`src/rtl/uart_pkg.sv`:
```
// Shared definitions for the buffered UART receiver: parity modes, FSM state
// encoding and a constant-evaluable ceiling log2.
package uart_pkg;

    localparam int unsigned PARITY_NONE = 0;
    localparam int unsigned PARITY_EVEN = 1;
    localparam int unsigned PARITY_ODD  = 2;

    typedef enum logic [2:0] {
        ST_IDLE   = 3'd0,
        ST_START  = 3'd1,
        ST_DATA   = 3'd2,
        ST_PARITY = 3'd3,
        ST_STOP   = 3'd4,
        ST_BREAK  = 3'd5
    } rx_state_t;

    // Ceiling log2; usable in parameter/localparam expressions.
    function automatic int unsigned clog2(input int unsigned value);
        int unsigned r;
        r = 0;
        for (int i = 0; i < 32; i++) begin
            if ((64'd1 << i) < 64'(value)) begin
                r++;
            end
        end
        return r;
    endfunction

endpackage

```
`src/rtl/uart_rx_buffered_if.sv`:
```
// Consumer-side bus of the buffered UART receiver.
//   master: receiver drives Data/ParityErr/FrameErr/Ready/Overrun/Level, takes Ack
//   slave : consumer side of the same signals
interface uart_rx_buffered_if
    import uart_pkg::*;
#(
    parameter int unsigned DATA_BITS  = 8,
    parameter int unsigned FIFO_DEPTH = 4
) ();
    localparam int unsigned LEVEL_W = clog2(FIFO_DEPTH) + 1;

    logic [DATA_BITS-1:0] Data;
    logic                 ParityErr;
    logic                 FrameErr;
    logic                 Ready;
    logic                 Ack;
    logic                 Overrun;
    logic [LEVEL_W-1:0]   Level;

    modport master (
        output Data, ParityErr, FrameErr, Ready, Overrun, Level,
        input  Ack
    );

    modport slave (
        input  Data, ParityErr, FrameErr, Ready, Overrun, Level,
        output Ack
    );
endinterface

```
`src/rtl/uart_rx_fifo.sv`:
```
// Synchronous first-word-fall-through FIFO for received words.
//   clk, rst_n     : clock, async active-low reset
//   push/push_data : write request and word (dropped when full unless popping)
//   pop            : advance head (ignored when empty)
//   head           : word at the head of the queue
//   full/empty     : occupancy flags; level: current occupancy
module uart_rx_fifo
    import uart_pkg::*;
#(
    parameter int unsigned WIDTH = 10,
    parameter int unsigned DEPTH = 4
) (
    input  logic                   clk,
    input  logic                   rst_n,
    input  logic                   push,
    input  logic [WIDTH-1:0]       push_data,
    input  logic                   pop,
    output logic [WIDTH-1:0]       head,
    output logic                   full,
    output logic                   empty,
    output logic [clog2(DEPTH):0]  level
);
    localparam int unsigned AW = clog2(DEPTH);
    localparam int unsigned PW = AW + 1;

    logic [WIDTH-1:0] mem [DEPTH];
    logic [PW-1:0]    wr_ptr;
    logic [PW-1:0]    rd_ptr;
    logic             do_pop;
    logic             do_push;

    // Pointers carry one extra wrap bit; equal index with differing wrap bit means full.
    assign empty   = (wr_ptr == rd_ptr);
    assign full    = (wr_ptr[AW] != rd_ptr[AW]) && (wr_ptr[AW-1:0] == rd_ptr[AW-1:0]);
    assign level   = wr_ptr - rd_ptr;
    assign head    = mem[rd_ptr[AW-1:0]];

    // A pop frees the slot first, so a push into a full FIFO that is also popping succeeds.
    assign do_pop  = pop & ~empty;
    assign do_push = push & (~full | do_pop);

    // Pointer registers
    always_ff @(posedge clk or negedge rst_n) begin
        if (!rst_n) begin
            wr_ptr <= '0;
            rd_ptr <= '0;
        end else begin
            if (do_push) wr_ptr <= wr_ptr + PW'(1);
            if (do_pop)  rd_ptr <= rd_ptr + PW'(1);
        end
    end

    // Storage array
    always_ff @(posedge clk) begin
        if (do_push) mem[wr_ptr[AW-1:0]] <= push_data;
    end
endmodule

```
`src/rtl/uart_rx_buffered.sv`:
```
// UART receiver with receive FIFO.
//   Clk, nReset : clock, async active-low reset
//   Rx          : serial line, idle high, asynchronous to Clk
//   bus         : consumer interface (Data/ParityErr/FrameErr/Ready/Ack/Overrun/Level)
// Rx is synchronised, majority-voted over three consecutive samples around the
// bit centre, framed by the FSM, and every completed word (including errored
// ones) is pushed into the FIFO as {FrameErr, ParityErr, Data}.
module uart_rx_buffered
    import uart_pkg::*;
#(
    parameter int unsigned CLKS_PER_BIT = 30,
    parameter int unsigned DATA_BITS    = 8,
    parameter int unsigned PARITY       = 0,
    parameter int unsigned STOP_BITS    = 1,
    parameter int unsigned FIFO_DEPTH   = 4
) (
    input  logic               Clk,
    input  logic               nReset,
    input  logic               Rx,
    uart_rx_buffered_if.master bus
);
    localparam int unsigned TW = clog2(CLKS_PER_BIT);
    localparam int unsigned BW = clog2(DATA_BITS);
    localparam int unsigned EW = DATA_BITS + 2;
    localparam int unsigned LW = clog2(FIFO_DEPTH) + 1;

    localparam logic [TW-1:0] T_HALF    = TW'(CLKS_PER_BIT / 2 - 1);
    localparam logic [TW-1:0] T_FULL    = TW'(CLKS_PER_BIT - 1);
    localparam logic [BW-1:0] BIT_LAST  = BW'(DATA_BITS - 1);
    localparam logic          STOP_LAST = 1'(STOP_BITS - 1);

    rx_state_t            state, state_nxt;
    logic [TW-1:0]        timer, timer_nxt;
    logic [BW-1:0]        bit_idx, bit_nxt;
    logic [DATA_BITS-1:0] shreg, shreg_nxt;
    logic                 par_err, par_nxt;
    logic                 frm_err, frm_nxt;
    logic                 stop_idx, stop_nxt;
    logic                 push_c;
    logic [EW-1:0]        entry_c;

    logic                 rx_meta, rx_sync, rx_h1, rx_h2;
    logic                 vote_c;
    logic                 tick_c;
    logic                 push_q;
    logic [EW-1:0]        entry_q;
    logic                 overrun_q;

    logic [EW-1:0]        head_c;
    logic                 full_c, empty_c, pop_c;
    logic [LW-1:0]        level_c;

    // Two-flop synchroniser plus two history taps for the vote; preset to idle-high.
    always_ff @(posedge Clk or negedge nReset) begin
        if (!nReset) begin
            rx_meta <= 1'b1;
            rx_sync <= 1'b1;
            rx_h1   <= 1'b1;
            rx_h2   <= 1'b1;
        end else begin
            rx_meta <= Rx;
            rx_sync <= rx_meta;
            rx_h1   <= rx_sync;
            rx_h2   <= rx_h1;
        end
    end

    assign vote_c = (rx_sync & rx_h1) | (rx_sync & rx_h2) | (rx_h1 & rx_h2);
    assign tick_c = (timer == '0);

    // State and datapath registers
    always_ff @(posedge Clk or negedge nReset) begin
        if (!nReset) begin
            state    <= ST_IDLE;
            timer    <= '0;
            bit_idx  <= '0;
            shreg    <= '0;
            par_err  <= 1'b0;
            frm_err  <= 1'b0;
            stop_idx <= 1'b0;
            push_q   <= 1'b0;
            entry_q  <= '0;
        end else begin
            state    <= state_nxt;
            timer    <= timer_nxt;
            bit_idx  <= bit_nxt;
            shreg    <= shreg_nxt;
            par_err  <= par_nxt;
            frm_err  <= frm_nxt;
            stop_idx <= stop_nxt;
            push_q   <= push_c;
            entry_q  <= entry_c;
        end
    end

    // Next-state logic: framing, bit timing and word assembly
    always_comb begin
        state_nxt = state;
        timer_nxt = tick_c ? timer : timer - TW'(1);
        bit_nxt   = bit_idx;
        shreg_nxt = shreg;
        par_nxt   = par_err;
        frm_nxt   = frm_err;
        stop_nxt  = stop_idx;
        push_c    = 1'b0;
        entry_c   = entry_q;

        case (state)
            ST_IDLE: begin
                if (!rx_sync) begin
                    state_nxt = ST_START;
                    timer_nxt = T_HALF;
                    par_nxt   = 1'b0;
                    frm_nxt   = 1'b0;
                end
            end
            ST_START: begin
                if (tick_c) begin
                    if (vote_c) begin
                        state_nxt = ST_IDLE;
                    end else begin
                        state_nxt = ST_DATA;
                        timer_nxt = T_FULL;
                        bit_nxt   = '0;
                    end
                end
            end
            ST_DATA: begin
                if (tick_c) begin
                    shreg_nxt = {vote_c, shreg[DATA_BITS-1:1]};
                    timer_nxt = T_FULL;
                    if (bit_idx == BIT_LAST) begin
                        stop_nxt  = 1'b0;
                        state_nxt = (PARITY != PARITY_NONE) ? ST_PARITY : ST_STOP;
                    end else begin
                        bit_nxt = bit_idx + BW'(1);
                    end
                end
            end
            ST_PARITY: begin
                if (tick_c) begin
                    par_nxt   = ((^shreg) ^ vote_c) != (PARITY == PARITY_ODD);
                    timer_nxt = T_FULL;
                    state_nxt = ST_STOP;
                end
            end
            ST_STOP: begin
                if (tick_c) begin
                    if (!vote_c) frm_nxt = 1'b1;
                    if (stop_idx == STOP_LAST) begin
                        push_c    = 1'b1;
                        entry_c   = {frm_nxt, par_err, shreg};
                        // A low line after the last stop bit must not look like a new start.
                        state_nxt = vote_c ? ST_IDLE : ST_BREAK;
                    end else begin
                        stop_nxt  = stop_idx + 1'b1;
                        timer_nxt = T_FULL;
                    end
                end
            end
            ST_BREAK: begin
                if (rx_sync) state_nxt = ST_IDLE;
            end
            default: state_nxt = ST_IDLE;
        endcase
    end

    assign pop_c = bus.Ack & ~empty_c;

    uart_rx_fifo #(
        .WIDTH (EW),
        .DEPTH (FIFO_DEPTH)
    ) u_fifo (
        .clk       (Clk),
        .rst_n     (nReset),
        .push      (push_q),
        .push_data (entry_q),
        .pop       (pop_c),
        .head      (head_c),
        .full      (full_c),
        .empty     (empty_c),
        .level     (level_c)
    );

    // Overrun: word dropped because FIFO was full and nobody popped
    always_ff @(posedge Clk or negedge nReset) begin
        if (!nReset) overrun_q <= 1'b0;
        else         overrun_q <= push_q & full_c & ~pop_c;
    end

    // Head outputs are forced to zero while empty so stale storage never shows.
    assign bus.Ready                              = ~empty_c;
    assign {bus.FrameErr, bus.ParityErr, bus.Data} = empty_c ? '0 : head_c;
    assign bus.Level                              = level_c;
    assign bus.Overrun                            = overrun_q;
endmodule
```
`src/flat_wrapper.sv`:
```
// flat-port wrapper written by rule: the top's interface ports become plain ports
module uart_rx_buffered_flat import uart_pkg::*;
#(
    parameter int unsigned CLKS_PER_BIT = 30,
    parameter int unsigned DATA_BITS    = 8,
    parameter int unsigned PARITY       = 0,
    parameter int unsigned STOP_BITS    = 1,
    parameter int unsigned FIFO_DEPTH   = 4
)
  (Clk, nReset, Rx, bus_Data, bus_ParityErr, bus_FrameErr, bus_Ready, bus_Overrun, bus_Level, bus_Ack);
  uart_rx_buffered_if #(.DATA_BITS(DATA_BITS), .FIFO_DEPTH(FIFO_DEPTH)) bus_i ();
  input  logic Clk;
  input  logic nReset;
  input  logic Rx;
  output wire logic [$bits(bus_i.Data)-1:0] bus_Data;
  output wire logic [$bits(bus_i.ParityErr)-1:0] bus_ParityErr;
  output wire logic [$bits(bus_i.FrameErr)-1:0] bus_FrameErr;
  output wire logic [$bits(bus_i.Ready)-1:0] bus_Ready;
  output wire logic [$bits(bus_i.Overrun)-1:0] bus_Overrun;
  output wire logic [$bits(bus_i.Level)-1:0] bus_Level;
  input wire logic [$bits(bus_i.Ack)-1:0] bus_Ack;
  assign bus_Data = bus_i.Data;
  assign bus_ParityErr = bus_i.ParityErr;
  assign bus_FrameErr = bus_i.FrameErr;
  assign bus_Ready = bus_i.Ready;
  assign bus_Overrun = bus_i.Overrun;
  assign bus_Level = bus_i.Level;
  assign bus_i.Ack = bus_Ack;
  uart_rx_buffered #(.CLKS_PER_BIT(CLKS_PER_BIT), .DATA_BITS(DATA_BITS), .PARITY(PARITY), .STOP_BITS(STOP_BITS), .FIFO_DEPTH(FIFO_DEPTH)) u_core (.Clk(Clk), .nReset(nReset), .Rx(Rx), .bus(bus_i));
endmodule
```
`config.mk`:
```
export PLATFORM = ihp-sg13g2
export DESIGN_NAME = uart_rx_buffered_flat
export DESIGN_NICKNAME = d
export VERILOG_FILES = /design/src/rtl/uart_pkg.sv /design/src/rtl/uart_rx_buffered_if.sv /design/src/rtl/uart_rx_fifo.sv /design/src/rtl/uart_rx_buffered.sv /design/src/flat_wrapper.sv
export SDC_FILE = /design/constraint.sdc
export NUM_CORES = 1
export LEC_CHECK = 0
export ABC_AREA = 1
export BUFFER_PORTS_ARGS = -buffer_cell sg13g2_buf_2
export CORE_MARGIN = 20
export CORE_UTILIZATION = 25
export CTS_CLUSTER_DIAMETER = 120
export DETAILED_ROUTE_END_ITERATION = 7
export PLACE_DENSITY = 0.41
export SYNTH_ARGS = -nofsm -noshare
export SYNTH_HDL_FRONTEND = slang
export SYNTH_HIERARCHICAL = 1
export SYNTH_SLANG_ARGS = --single-unit
```
`constraint.sdc`:
```
create_clock -name Clk -period 2.2 [get_ports Clk]
set_clock_uncertainty 0.2 [all_clocks]
set_input_delay 0.44 -clock Clk [delete_from_list [all_inputs] [get_ports Clk]]
set_output_delay 0.44 -clock Clk [all_outputs]
set_load 0.03 [all_outputs]
```
### Word level (Yosys, flattened, before mapping)

Memories as Yosys holds them, arrays and structs flattened.
Cells that the tools add are included.

* memories: 1
* logic and storage cells: 115
* register bits after elaboration: 44
* output and inout bits: 15
* memory bits (writable): 40

* add/sub/neg operators: 6
* eq/ne operators: 19
* muxes and demuxes: 41
* reductions and logical operators: 16
* bitwise gates (word level): 16

Memory list
* u_core.u_fifo.mem: depth 4, bits a word 10, read ports 1, clocked after Yosys merged registers in 0, write ports 1, line uart_rx_fifo.sv:26 `logic [WIDTH-1:0] mem [DEPTH];`

Operators by type and width (number)
* 2-to-1 mux 3 bit: 13
* 2-to-1 mux 5 bit: 7
* case mux 5 bit (4 select lines): 1
* case mux 3 bit (6 select lines): 1
* 2-to-1 mux 1 bit: 13
* != test 2 x 1 -> 1 bit, second input constant: 6
* 2-to-1 mux 10 bit: 1
* adder 3 x 1 -> 3 bit, second input constant: 3
* == test 3 bit, second input constant: 3
* AND reduction 3 bit: 3
* AND 1 bit: 8
* != test 2 bit, second input constant: 4
* AND reduction 8 bit: 1
* nonzero test 2 bit: 4
* parity 8 bit: 1
* == test 3 x 2 -> 1 bit, second input constant: 2
* case mux 1 bit (2 select lines): 3
* case mux 3 bit (2 select lines): 1
* zero test 5 bit: 1
* AND reduction 5 bit: 1
* subtractor 5 x 1 -> 5 bit, second input constant: 1
* NOT 1 bit: 4
* AND reduction 4 bit: 1
* == test 3 x 1 -> 1 bit, second input constant: 1
* 12 further kinds: 14

### Longest topological paths before layout

Gate-level depths: netlist of run 1.

* depth in word-level cells: 8
* mapped depth: 13

### Hierarchy

Netlist of run 1, hierarchy kept.

Modules (own cells, without submodules)
* uart_rx_fifo: area each 4615.5 µm², cells an instance 273, instances 1, seq. area each 2253.5 µm²
* uart_rx_buffered: area each 3186.0 µm², cells an instance 194, instances 1, seq. area each 1812.6 µm²

### Worst setup path before layout of run 1

OpenSTA, ideal clock, no wires.

* path type: register -> output
* start point: register u_core.u_fifo.wr_ptr[0]
* end point: output port bus_Data[0]
* required time: 1.560 ns
* arrival time: 1.090 ns
* stages on the path, launching flop included: 7
* setup slack: 0.470 ns
* path buffers: 1
* cells stage by stage: dfrbpq_1 > xor2_1 > nor2_2 > nand2_1 > inv_1 > buf_1 > nor2b_1

* longest elaborated chain between the ends: 2

RTL lines
* start, declared: line uart_rx_fifo.sv:27 `logic [PW-1:0] wr_ptr;`
* start signal, assigned: line uart_rx_fifo.sv:48 `if (do_push) wr_ptr <= wr_ptr + PW'(1);`
* == test 3 bit: line uart_rx_fifo.sv:33 `assign empty = (wr_ptr == rd_ptr);`
* net u_core.empty_c: line uart_rx_buffered.sv:50 `logic full_c, empty_c, pop_c;`
* 2-to-1 mux 10 bit: line uart_rx_buffered.sv:193 `assign {bus.FrameErr, bus.ParityErr, bus.Data} = empty_c ? '0 : head_c;`
* end, declared: line flat_wrapper.sv:15 `output wire logic [$bits(bus_i.Data)-1:0] bus_Data;`

The timed path passes the listed nets, and every way through them passes these cells.

### Final worst setup path of run 1

* start point: register u_core.u_fifo.rd_ptr[0]
* end point: output port bus_Data[6]

* longest elaborated chain between the ends: 2

RTL lines
* start, declared: line uart_rx_fifo.sv:28 `logic [PW-1:0] rd_ptr;`
* start signal, assigned: line uart_rx_fifo.sv:49 `if (do_pop) rd_ptr <= rd_ptr + PW'(1);`
* memory (4 x 10 bit)
* net u_core.head_c[6]: line uart_rx_buffered.sv:49 `logic [EW-1:0] head_c;`
* 2-to-1 mux 10 bit: line uart_rx_buffered.sv:193

The timed path passes the listed nets, and every way through them passes these cells.

==> results.py, run 1 <==
metrics = {
    "run_status": {
        "violations": "fanout limit",
        "status": "finished with violations",
    },
    "sta": {
        "worst_pin_slew_ns": 0.366,
        "slew_viol_final": 0,
        "fanout_violations": 1,
        "maxSlewHeadroom_pct": 85.4,
        "finalHoldViolCount": 0,
        "period_share_pct": 92.0,
        "setup_violations": 0,
        "period_needed_ns": 2.02,
        "fmax_mhz": 494,
        "rsz0062_at_grt": "false",
        "tns_ns": 0,
    },
    "global_routing": {
        "antenna_found_initial": 0,
        "grt_start_max_net_pins": 17,
        "grt_usage_pct": 3.91,
        "grt_overflow_total": 0,
        "grt_pass1_wl_mm": 21.2,
        "grt_pass1_vias": 3387,
    },
    "routing": {
        "ant_nets": 0,
        "viasPerCell": 5.53,
        "vias": 3177,
        "wl_per_cell_um": 22.7,
        "dr.pass1.iters": 4,
        "drt-initial-drc-count": 126,
        "drc": 0,
        "wirelength_mm": 13.1,
    },
    "power": {
        "p_sw_share_pct": 22.3,
        "power.switching_mw": 1.04,
        "power_mw": 4.68,
        "clock_power_share_pct": 34.5,
        "vdd_drop_max_uv": 9130,
        "internal_power_mw": 3.64,
        "p_comb_share_pct": 13.9,
        "powerDensity_nw_per_um2": 515,
        "pwr-share-seq_pct": 51.6,
        "p_leak_nw": 1380,
    },
    "place": {
        "port_buffers": 18,
        "dp_hpwl_mm": 10.2,
        "gp_congestion": 0.498,
    },
    "yosys": {
        "synth.area.top_cells": "dfrbpq_1 52%, nand2_2 12%, nand4_1 5.6%",
        "synth.top_cell.area_share_pct": 52.1,
        "synth_comb_area_leader": "simple AND/OR/NAND/NOR gates",
        "synth_cell_types": 26,
        "synth_compound_area_share_pct": 8.51,
        "synth-seq-cells": 83,
        "seq_area_frac_synth_pct": 52.1,
        "synth_xor_area_share_pct": 3.35,
        "yosys_warnings": 5,
        "synth_common_cells": "84 x nand2_2, 83 x dfrbpq_1, 44 x o21ai_1, 40 x nand4_1, 37 x nor2_1",
        "synth.area.mux_share_pct": 0.512,
        "synth_ff_type": "dfrbpq_1",
        "synth.avg_cell_area_um2": 16.7,
        "synthSimpleGateAreaFrac_pct": 28.9,
        "synth.most_common_cell": "nand2_2",
        "synth_area_um2": 7800,
        "synth_top_cell_by_area": "dfrbpq_1",
        "synthCells": 467,
    },
    "cts": {
        "clock-sinks": 83,
        "numCtsBuffers": 17,
        "clockBufferDepth": 2,
        "clkTransAtPathRegs_ns": 0.03,
        "cts_root_buf": "buf_8",
        "clk_latency_ns": 0.30,
        "htree_levels": 4,
        "cts_tree": "built",
    },
    "floorplanning": {
        "num_rows": 46,
        "die_w_um": 217,
        "die_y_um": 217,
        "dieArea_um2": 46900,
        "core_um2": 30600,
        "nWellTaps": 0,
        "start_util_pct": 25.5,
        "io_pins": 19,
    },
    "final_layout": {
        "seq_area_um2": 4070,
        "layout-drive-gt1-share_pct": 23.1,
        "diodes": 0,
        "syn2layout_area_growth_pct": 16.5,
        "num-nets-final": 568,
        "nFillCells": 2084,
        "multiInputGateArea_um2": 3220,
    },
    "setup_path": {
        "critPathKind": "flip-flop to primary output",
        "worstPathArrival_ns": 1.38,
        "critPathCaptureType": "primary output",
        "ff2ff_setup_slack_ns": 0.24,
        "worstPathMaxFanout": 8,
        "required_ns": 1.56,
        "cp-start-kind": "flip-flop",
    },
    "job": {
        "cap_violations": 0,
    },
    "hold_path": {
        "hold_path.class": "flip-flop to flip-flop",
    },
}
## worst max-delay path: stages (launching register included)
cell	delay [ns]
dfrbpq_1	0.28
nand2_1	0.10
inv_1	0.09
buf_1	0.19
a22oi_1	0.12
o21ai_1	0.06
nor2b_1	0.11
buf_2	0.13
## path summary, 6_finish.rpt
kind | start | endpoint | cells after the start
worst min-delay path | u_core/rx_h1 | u_core/rx_h2 | 0
min in group asynchronous | nReset | u_core/state[0] | 1
worst min register to register | u_core/rx_h1 | u_core/rx_h2 | 0
max in group asynchronous | nReset | u_core/u_fifo/rd_ptr[0] | 3
worst max register to register | u_core/u_fifo/rd_ptr[0] | u_core/u_fifo/mem[0][5] | 12
worst max-delay path | u_core/u_fifo/rd_ptr[0] | bus_Data[6] | 7
## layer usage
metal	wire, um	track usage [%]	part of all wire (%)
Metal2	7130	9.54	55
Metal3	5860	6.45	45
Metal4	73	0	0.56
Metal5	0	0	0
## state kept, by name (all words and copies together) (netlist names)
| signal | count |
|---|---|
| u_core/bit_idx | 3 |
| u_core/bus.Overrun | 1 |
| u_core/entry_q | 10 |
| u_core/frm_err | 1 |
| u_core/par_err | 1 |
| u_core/push_q | 1 |
| u_core/rx_h1 | 1 |
| u_core/rx_h2 | 1 |
| u_core/rx_meta | 1 |
| u_core/rx_sync | 1 |
| u_core/shreg | 8 |
| u_core/state | 3 |
| u_core/timer | 5 |
| u_core/u_fifo/mem | 40 |
| u_core/u_fifo/rd_ptr | 3 |
| u_core/u_fifo/wr_ptr | 3 |
## placed cells by master (no fill, tap or decap)
cell type,Yosys,final
a21o_1,1,1
a21oi_1,13,13
a21oi_2,1,1
a22oi_1,11,11
buf_1,13,43
buf_16,0,16
buf_2,0,20
buf_8,7,1
dfrbpq_1,83,83
dlygate4sd3_1,0,1
inv_1,31,44
inv_2,1,1
mux2_2,2,2
nand2_1,35,35
nand2_2,84,84
nand2b_1,4,4
nand2b_2,1,1
nand3_1,9,9
nand3b_1,1,1
nand4_1,40,40
nor2_1,37,36
nor2_2,6,7
nor2b_1,15,15
nor3_1,4,4
o21ai_1,44,44
tiehi,1,40
xnor2_1,7,7
xor2_1,11,11
## area by class of cell
type | count | area share (%)
inverters | 32 | 1.94
flip-flops and latches | 83 | 44.7
multi-input cells | 326 | 35.5
tie cells | 40 | 3.19
repair buffers | 64 | 5.61
clock buffers | 17 | 8.25
clock inverters | 13 | 0.779
## per-stage QoR
step                cells  utilization, %  setup WS, ns  instance area, um^2  hold WS (ns)
floorplan             506               -         0.470                 8080       -0.0164
global placement      544            26.9         0.318                 8240       -0.0159
detailed placement    544            26.9         0.218                 8240      -0.00907
CTS                   575            29.6        0.0601                 9080       0.00925
global route          575            29.7        0.0246                 9090        0.0195
finish                575            29.7         0.177                 9090       0.00640
## power groups by stage
stage	Sequential [mW]	Combinational, mW	Clock (mW)
after floorplan	2.40	0.504	0
after global placement	2.44	0.651	0
after detailed placement	2.44	0.653	0
after CTS	2.42	0.658	1.66
after global routing	2.44	0.740	1.72
final	2.41	0.649	1.62
## timing repair
| item | in CTS | in global routing |
|---|---|---|
| hold endpoints to repair | 1 | 0 |
| setup endpoints to repair | 0 | 7 |
| gates resized for setup | 0 | 2 |
| hold buffers | 1 | 0 |
| setup buffers | 0 | 0 |
## logic make-up after synthesis
kind of cell	after synthesis
simple gates	236
flops	83
compound gates	70
buf+inv	57
xor+xnor	18
mux	2
other cells	1
No activity file was read; power rests on OpenSTA's default activity.
==> run 2, diff against run 1 <==
- CORE_UTILIZATION: 25 -> 52
- PLACE_DENSITY: 0.41 -> 0.72
==> results.py, run 2 (synthesized netlist as in run 1, its figures left out) <==
metrics = {
    "power": {
        "p_leak_nw": 392,
        "powerDensity_nw_per_um2": 462,
        "p_comb_share_pct": 16.1,
        "power.switching_mw": 0.948,
        "pwr-share-seq_pct": 59.8,
        "clock_power_share_pct": 24.0,
        "internal_power_mw": 3.09,
        "vdd_drop_max_uv": 5430,
        "p_sw_share_pct": 23.5,
    },
    "global_routing": {
        "antenna_found_initial": 0,
        "grt_pass1_vias": 3333,
        "grt_start_max_net_pins": 17,
        "grt_usage_pct": 6.57,
        "grt_overflow_total": 0,
        "grt_pass1_wl_mm": 20.0,
    },
    "floorplanning": {
        "nWellTaps": 0,
        "die_y_um": 162,
        "num_rows": 31,
        "start_util_pct": 54.6,
        "io_pins": 19,
        "dieArea_um2": 26400,
        "die_w_um": 162,
        "core_um2": 14300,
    },
    "setup_path": {
        "critPathMaxStageDelay_ns": 0.25,
        "required_ns": 1.56,
        "r2r_start": "u_core/u_fifo/wr_ptr[1]",
        "critPathKind": "flip-flop to primary output",
        "crit_top_cell": "buf_2",
        "startpoint": "u_core/u_fifo/wr_ptr[1]",
        "worstPathMaxFanout": 8,
        "slowest_stage": "dfrbpq_1",
        "critPathCaptureType": "primary output",
        "r2r.worst_path.cells": 12,
        "worstPathArrival_ns": 1.39,
        "cp-start-kind": "flip-flop",
        "crit_path_cell_trace": "xor2_1, nor2_2, nand2_1, inv_1, buf_2, nor2b_1, buf_2",
    },
    "sta": {
        "rsz0062_at_grt": "false",
        "period_share_pct": 92.5,
        "finalHoldViolCount": 0,
        "tns_ns": 0,
        "fmax_mhz": 491,
        "maxSlewHeadroom_pct": 90.3,
        "fanout_violations": 1,
        "worst_pin_slew_ns": 0.243,
        "slew_viol_final": 0,
        "period_needed_ns": 2.03,
        "setup_violations": 0,
    },
    "final_layout": {
        "diodes": 0,
        "nFillCells": 753,
        "layout_commonest_cell": "nand2_2",
        "layout-drive-gt1-share_pct": 24.3,
        "num-nets-final": 566,
        "layout_common_cells": "84 x nand2_2, 83 x dfrbpq_1, 44 x inv_1, 44 x o21ai_1",
        "syn2layout_area_growth_pct": 12.1,
        "largest_reg_flops": 40,
        "multiInputGateArea_um2": 3220,
        "finalNonFillerCells": 573,
        "seq_area_um2": 4070,
    },
    "place": {
        "gp_congestion": 0.464,
        "port_buffers": 18,
        "dp_cells": 541,
        "dp_hpwl_mm": 9.28,
    },
    "routing": {
        "wirelength_mm": 12.3,
        "drt-initial-drc-count": 184,
        "ant_nets": 0,
        "drc": 0,
        "vias": 3276,
        "dr.pass1.iters": 4,
        "wl_per_cell_um": 21.4,
        "viasPerCell": 5.72,
    },
    "cts": {
        "clk_latency_ns": 0.33,
        "clkTransAtPathRegs_ns": 0.03,
        "clock-sinks": 83,
        "cts_tree": "built",
        "clockBufferDepth": 2,
        "cts_root_buf": "buf_4",
        "htree_levels": 4,
        "numCtsBuffers": 17,
    },
    "hold_path": {
        "holdCritStartpoint": "u_core/rx_h1",
        "min_path_cells": 0,
        "hold_path.class": "flip-flop to flip-flop",
    },
    "run_status": {
        "status": "finished with violations",
        "violations": "fanout limit",
    },
    "job": {
        "cap_violations": 0,
    },
}
## run 2: cell types whose count changed in the layout (fill, tap and decap cells not counted)
cell / before / now
buf_1: 43 / 34
buf_4: 0 / 1
dlygate4sd3_1: 1 / 2
buf_2: 20 / 25
buf_16: 16 / 0
buf_8: 1 / 17
## run 2: worst paths after layout
path	end	slack (ns)
setup / recovery	bus_Data[5]	0.17
max in group asynchronous	u_core/rx_sync	1.14
hold / removal	u_core/rx_h2	0.01
hold reg to reg	u_core/rx_h2	0.01
setup reg to reg	u_core/u_fifo/mem[1][1]	0.33
min in group asynchronous	u_core/entry_q[3]	0.17
## run 2: power groups by stage
stage,Combinational (mW),Sequential (mW),Clock (mW)
after global routing,0.723,2.44,1.05
final,0.652,2.42,0.972
after CTS,0.649,2.42,0.988
after floorplan,0.504,2.40,0
after detailed placement,0.637,2.44,0
after global placement,0.622,2.43,0
## run 2: repair_timing
action,CTS,global route
hold buffers,2,0
endpoints found under the hold margin,2,0
gates resized for setup,0,4
setup endpoints to repair,0,8
setup buffers,0,0
## run 2: area by class of cell
cell class | count | area share (%)
inverters | 32 | 2.01
clock buffers | 17 | 4.48
flip-flops and latches | 83 | 46.5
multi-input cells | 326 | 36.9
clock inverters | 13 | 0.809
repair buffers | 62 | 6.06
tie cells | 40 | 3.32
## run 2: routing by layer
layer	vias to the layer above	wire length (um)	GRT usage (%)
Metal2	1469	7080	17.4
Metal1	1776	-	-
Metal3	31	5030	9.78
Metal5	-	0	0
Metal4	0	180	0
## run 2: critical path: cells and delay by family (launching register included)
family	cells	cell delay (ns)
xor+xnor	1	0.23
buf+inv	3	0.35
flops	1	0.25
simple gates	3	0.23
## run 2: metrics by stage
step                power [mW]  cell area (um^2)  setup slack (ns)  util (%)  hold slack, ns
floorplan                 2.90              8080             0.470         -         -0.0164
global placement          3.05              8240             0.438      57.7         -0.0151
detailed placement        3.08              8240             0.380      57.7         -0.0158
CTS                       4.05              8740            0.0274      61.2          0.0166
global route              4.21              8750            0.0136      61.2          0.0305
finish                    4.04              8750             0.165      61.2          0.0142
==> run 3, diff against run 2 <==
- clock period: 2.2 -> 2.1 ns (I/O delays scaled with it)
==> results.py, run 3 (synthesized netlist as in run 1, its figures left out) <==
metrics = {
    "setup_path": {
        "critPathBufInv": 5,
        "path_depth": 12,
        "cp_top_family": "buffers and inverters",
        "cp-start-kind": "flip-flop",
        "worstPathMaxFanout": 7,
        "critPathCaptureType": "flip-flop",
        "crit_path_cell_trace": "xor2_1, nor2_2, nand2_1, inv_1, nor2b_1, inv_1, nand3_1, buf_1, buf_1, buf_1, nand4_1, nand2_2",
        "critPathMaxStageDelay_ns": 0.26,
        "r2r.worst_path.cells": 12,
        "required_ns": 2.12,
        "worstPathArrival_ns": 2.00,
        "critPathKind": "flip-flop to flip-flop",
        "slowest_stage": "dfrbpq_1",
        "crit_top_cell": "buf_1",
    },
    "final_layout": {
        "num-nets-final": 568,
        "layout_common_cells": "84 x nand2_2, 83 x dfrbpq_1, 44 x inv_1, 44 x o21ai_1",
        "seq_area_um2": 4070,
        "layout-drive-gt1-share_pct": 24.3,
        "syn2layout_area_growth_pct": 12.4,
        "diodes": 0,
        "multiInputGateArea_um2": 3220,
        "largest_reg_flops": 40,
        "final_area_um2": 8770,
        "finalNonFillerCells": 575,
        "layout_commonest_cell": "nand2_2",
        "nFillCells": 761,
    },
    "power": {
        "p_sw_share_pct": 22.9,
        "powerDensity_nw_per_um2": 481,
        "power.switching_mw": 0.964,
        "pwr-share-seq_pct": 60.0,
        "p_comb_share_pct": 16.2,
        "vdd_drop_max_uv": 7050,
        "clock_power_share_pct": 23.8,
        "p_leak_nw": 387,
        "internal_power_mw": 3.25,
    },
    "sta": {
        "slew_viol_final": 0,
        "fanout_violations": 1,
        "maxSlewHeadroom_pct": 82.7,
        "period_needed_ns": 1.98,
        "period_share_pct": 94.4,
        "setup_ws_ns": 0.118,
        "hold_ws_ns": 0.0121,
        "finalHoldViolCount": 0,
        "tns_ns": 0,
        "worst_pin_slew_ns": 0.434,
        "fmax_mhz": 505,
        "setup_violations": 0,
    },
    "cts": {
        "clock-sinks": 83,
        "clk_latency_ns": 0.34,
        "cts_tree": "built",
        "numCtsBuffers": 17,
        "clkTransAtPathRegs_ns": 0.03,
        "htree_levels": 4,
        "cts_root_buf": "buf_4",
        "clockBufferDepth": 2,
    },
    "routing": {
        "drc": 0,
        "vias": 3261,
        "dr.pass1.iters": 4,
        "wl_per_cell_um": 20.3,
        "viasPerCell": 5.67,
        "wirelength_mm": 11.7,
        "drt-initial-drc-count": 163,
        "ant_nets": 0,
    },
    "floorplanning": {
        "dieArea_um2": 26400,
        "die_w_um": 162,
        "core_um2": 14300,
        "die_y_um": 162,
        "nWellTaps": 0,
        "start_util_pct": 54.6,
        "num_rows": 31,
        "io_pins": 19,
    },
    "place": {
        "dp_hpwl_mm": 9.15,
        "place_ws_ns": 0.115,
        "dp_cells": 541,
        "port_buffers": 18,
        "gp_congestion": 0.463,
        "place_area_um2": 8240,
    },
    "run_status": {
        "violations": "fanout limit",
        "status": "finished with violations",
    },
    "global_routing": {
        "grt_overflow_total": 0,
        "antenna_found_initial": 0,
        "grt_usage_pct": 6.28,
        "grt_pass1_vias": 3250,
        "grt_start_max_net_pins": 17,
        "grt_pass1_wl_mm": 19.2,
    },
    "hold_path": {
        "hold_path.class": "flip-flop to flip-flop",
        "min_path_cells": 0,
    },
    "job": {
        "cap_violations": 0,
    },
}
-- run 3: changes by cell type in the layout (fill, tap and decap cells not counted) --
cell / previous run / this run
buf_4: 1 / 4
buf_1: 34 / 35
buf_2: 25 / 24
buf_8: 17 / 16
-- run 3: metal layers --
layer	part of all wire, %	wire [um]	global-route usage [%]	vias up
Metal2	58	6740	16.9	1416
Metal1	-	-	-	1786
Metal3	40	4710	9.17	59
Metal5	0	0	0	-
Metal4	1.9	227	0	0
-- run 3: area by class of cell --
type | count | area share [%]
Sequential cell | 83 | 46.4
Multi-Input combinational cell | 326 | 36.8
Timing Repair Buffer | 64 | 6.25
Clock buffer | 17 | 4.47
Tie cell | 40 | 3.31
Inverter | 32 | 2.01
Clock inverter | 13 | 0.807
-- run 3: what timing repair did --
| item | in CTS | in global routing |
|---|---|---|
| endpoints found under the setup margin | 7 | 24 |
| pin swaps | 0 | 2 |
| setup buffers | 0 | 2 |
| gates resized for setup | 2 | 5 |
| endpoints found under the hold margin | 2 | 0 |
| hold buffers | 2 | 0 |
| cloned | 0 | 0 |
-- run 3: worst paths after layout --
path,startpoint,to,slack (ns)
min in group asynchronous,nReset,u_core/bit_idx[1],0.12
max in group asynchronous,nReset,u_core/u_fifo/rd_ptr[0],1.14
max reg2reg,u_core/u_fifo/wr_ptr[0],u_core/u_fifo/mem[2][2],0.12
min,u_core/rx_h1,u_core/rx_h2,0.01
min reg2reg,u_core/rx_h1,u_core/rx_h2,0.01
max,u_core/u_fifo/wr_ptr[0],u_core/u_fifo/mem[2][2],0.12
-- run 3: power groups by stage --
stage / clock (mW) / sequential [mW] / combinational (mW)
6_report: 1.00 / 2.53 / 0.682
5_1_grt: 1.09 / 2.55 / 0.763
3_5_place_dp: 0 / 2.55 / 0.663
4_1_cts: 1.03 / 2.53 / 0.672
2_1_floorplan: 0 / 2.51 / 0.528
3_3_place_gp: 0 / 2.54 / 0.656
-- run 3: through the flow --
stage / util [%] / total power [mW]
after floorplan: - / 3.04
after global placement: 57.7 / 3.20
after detailed placement: 57.7 / 3.22
after CTS: 61.2 / 4.23
after global routing: 61.4 / 4.40
final: 61.4 / 4.21
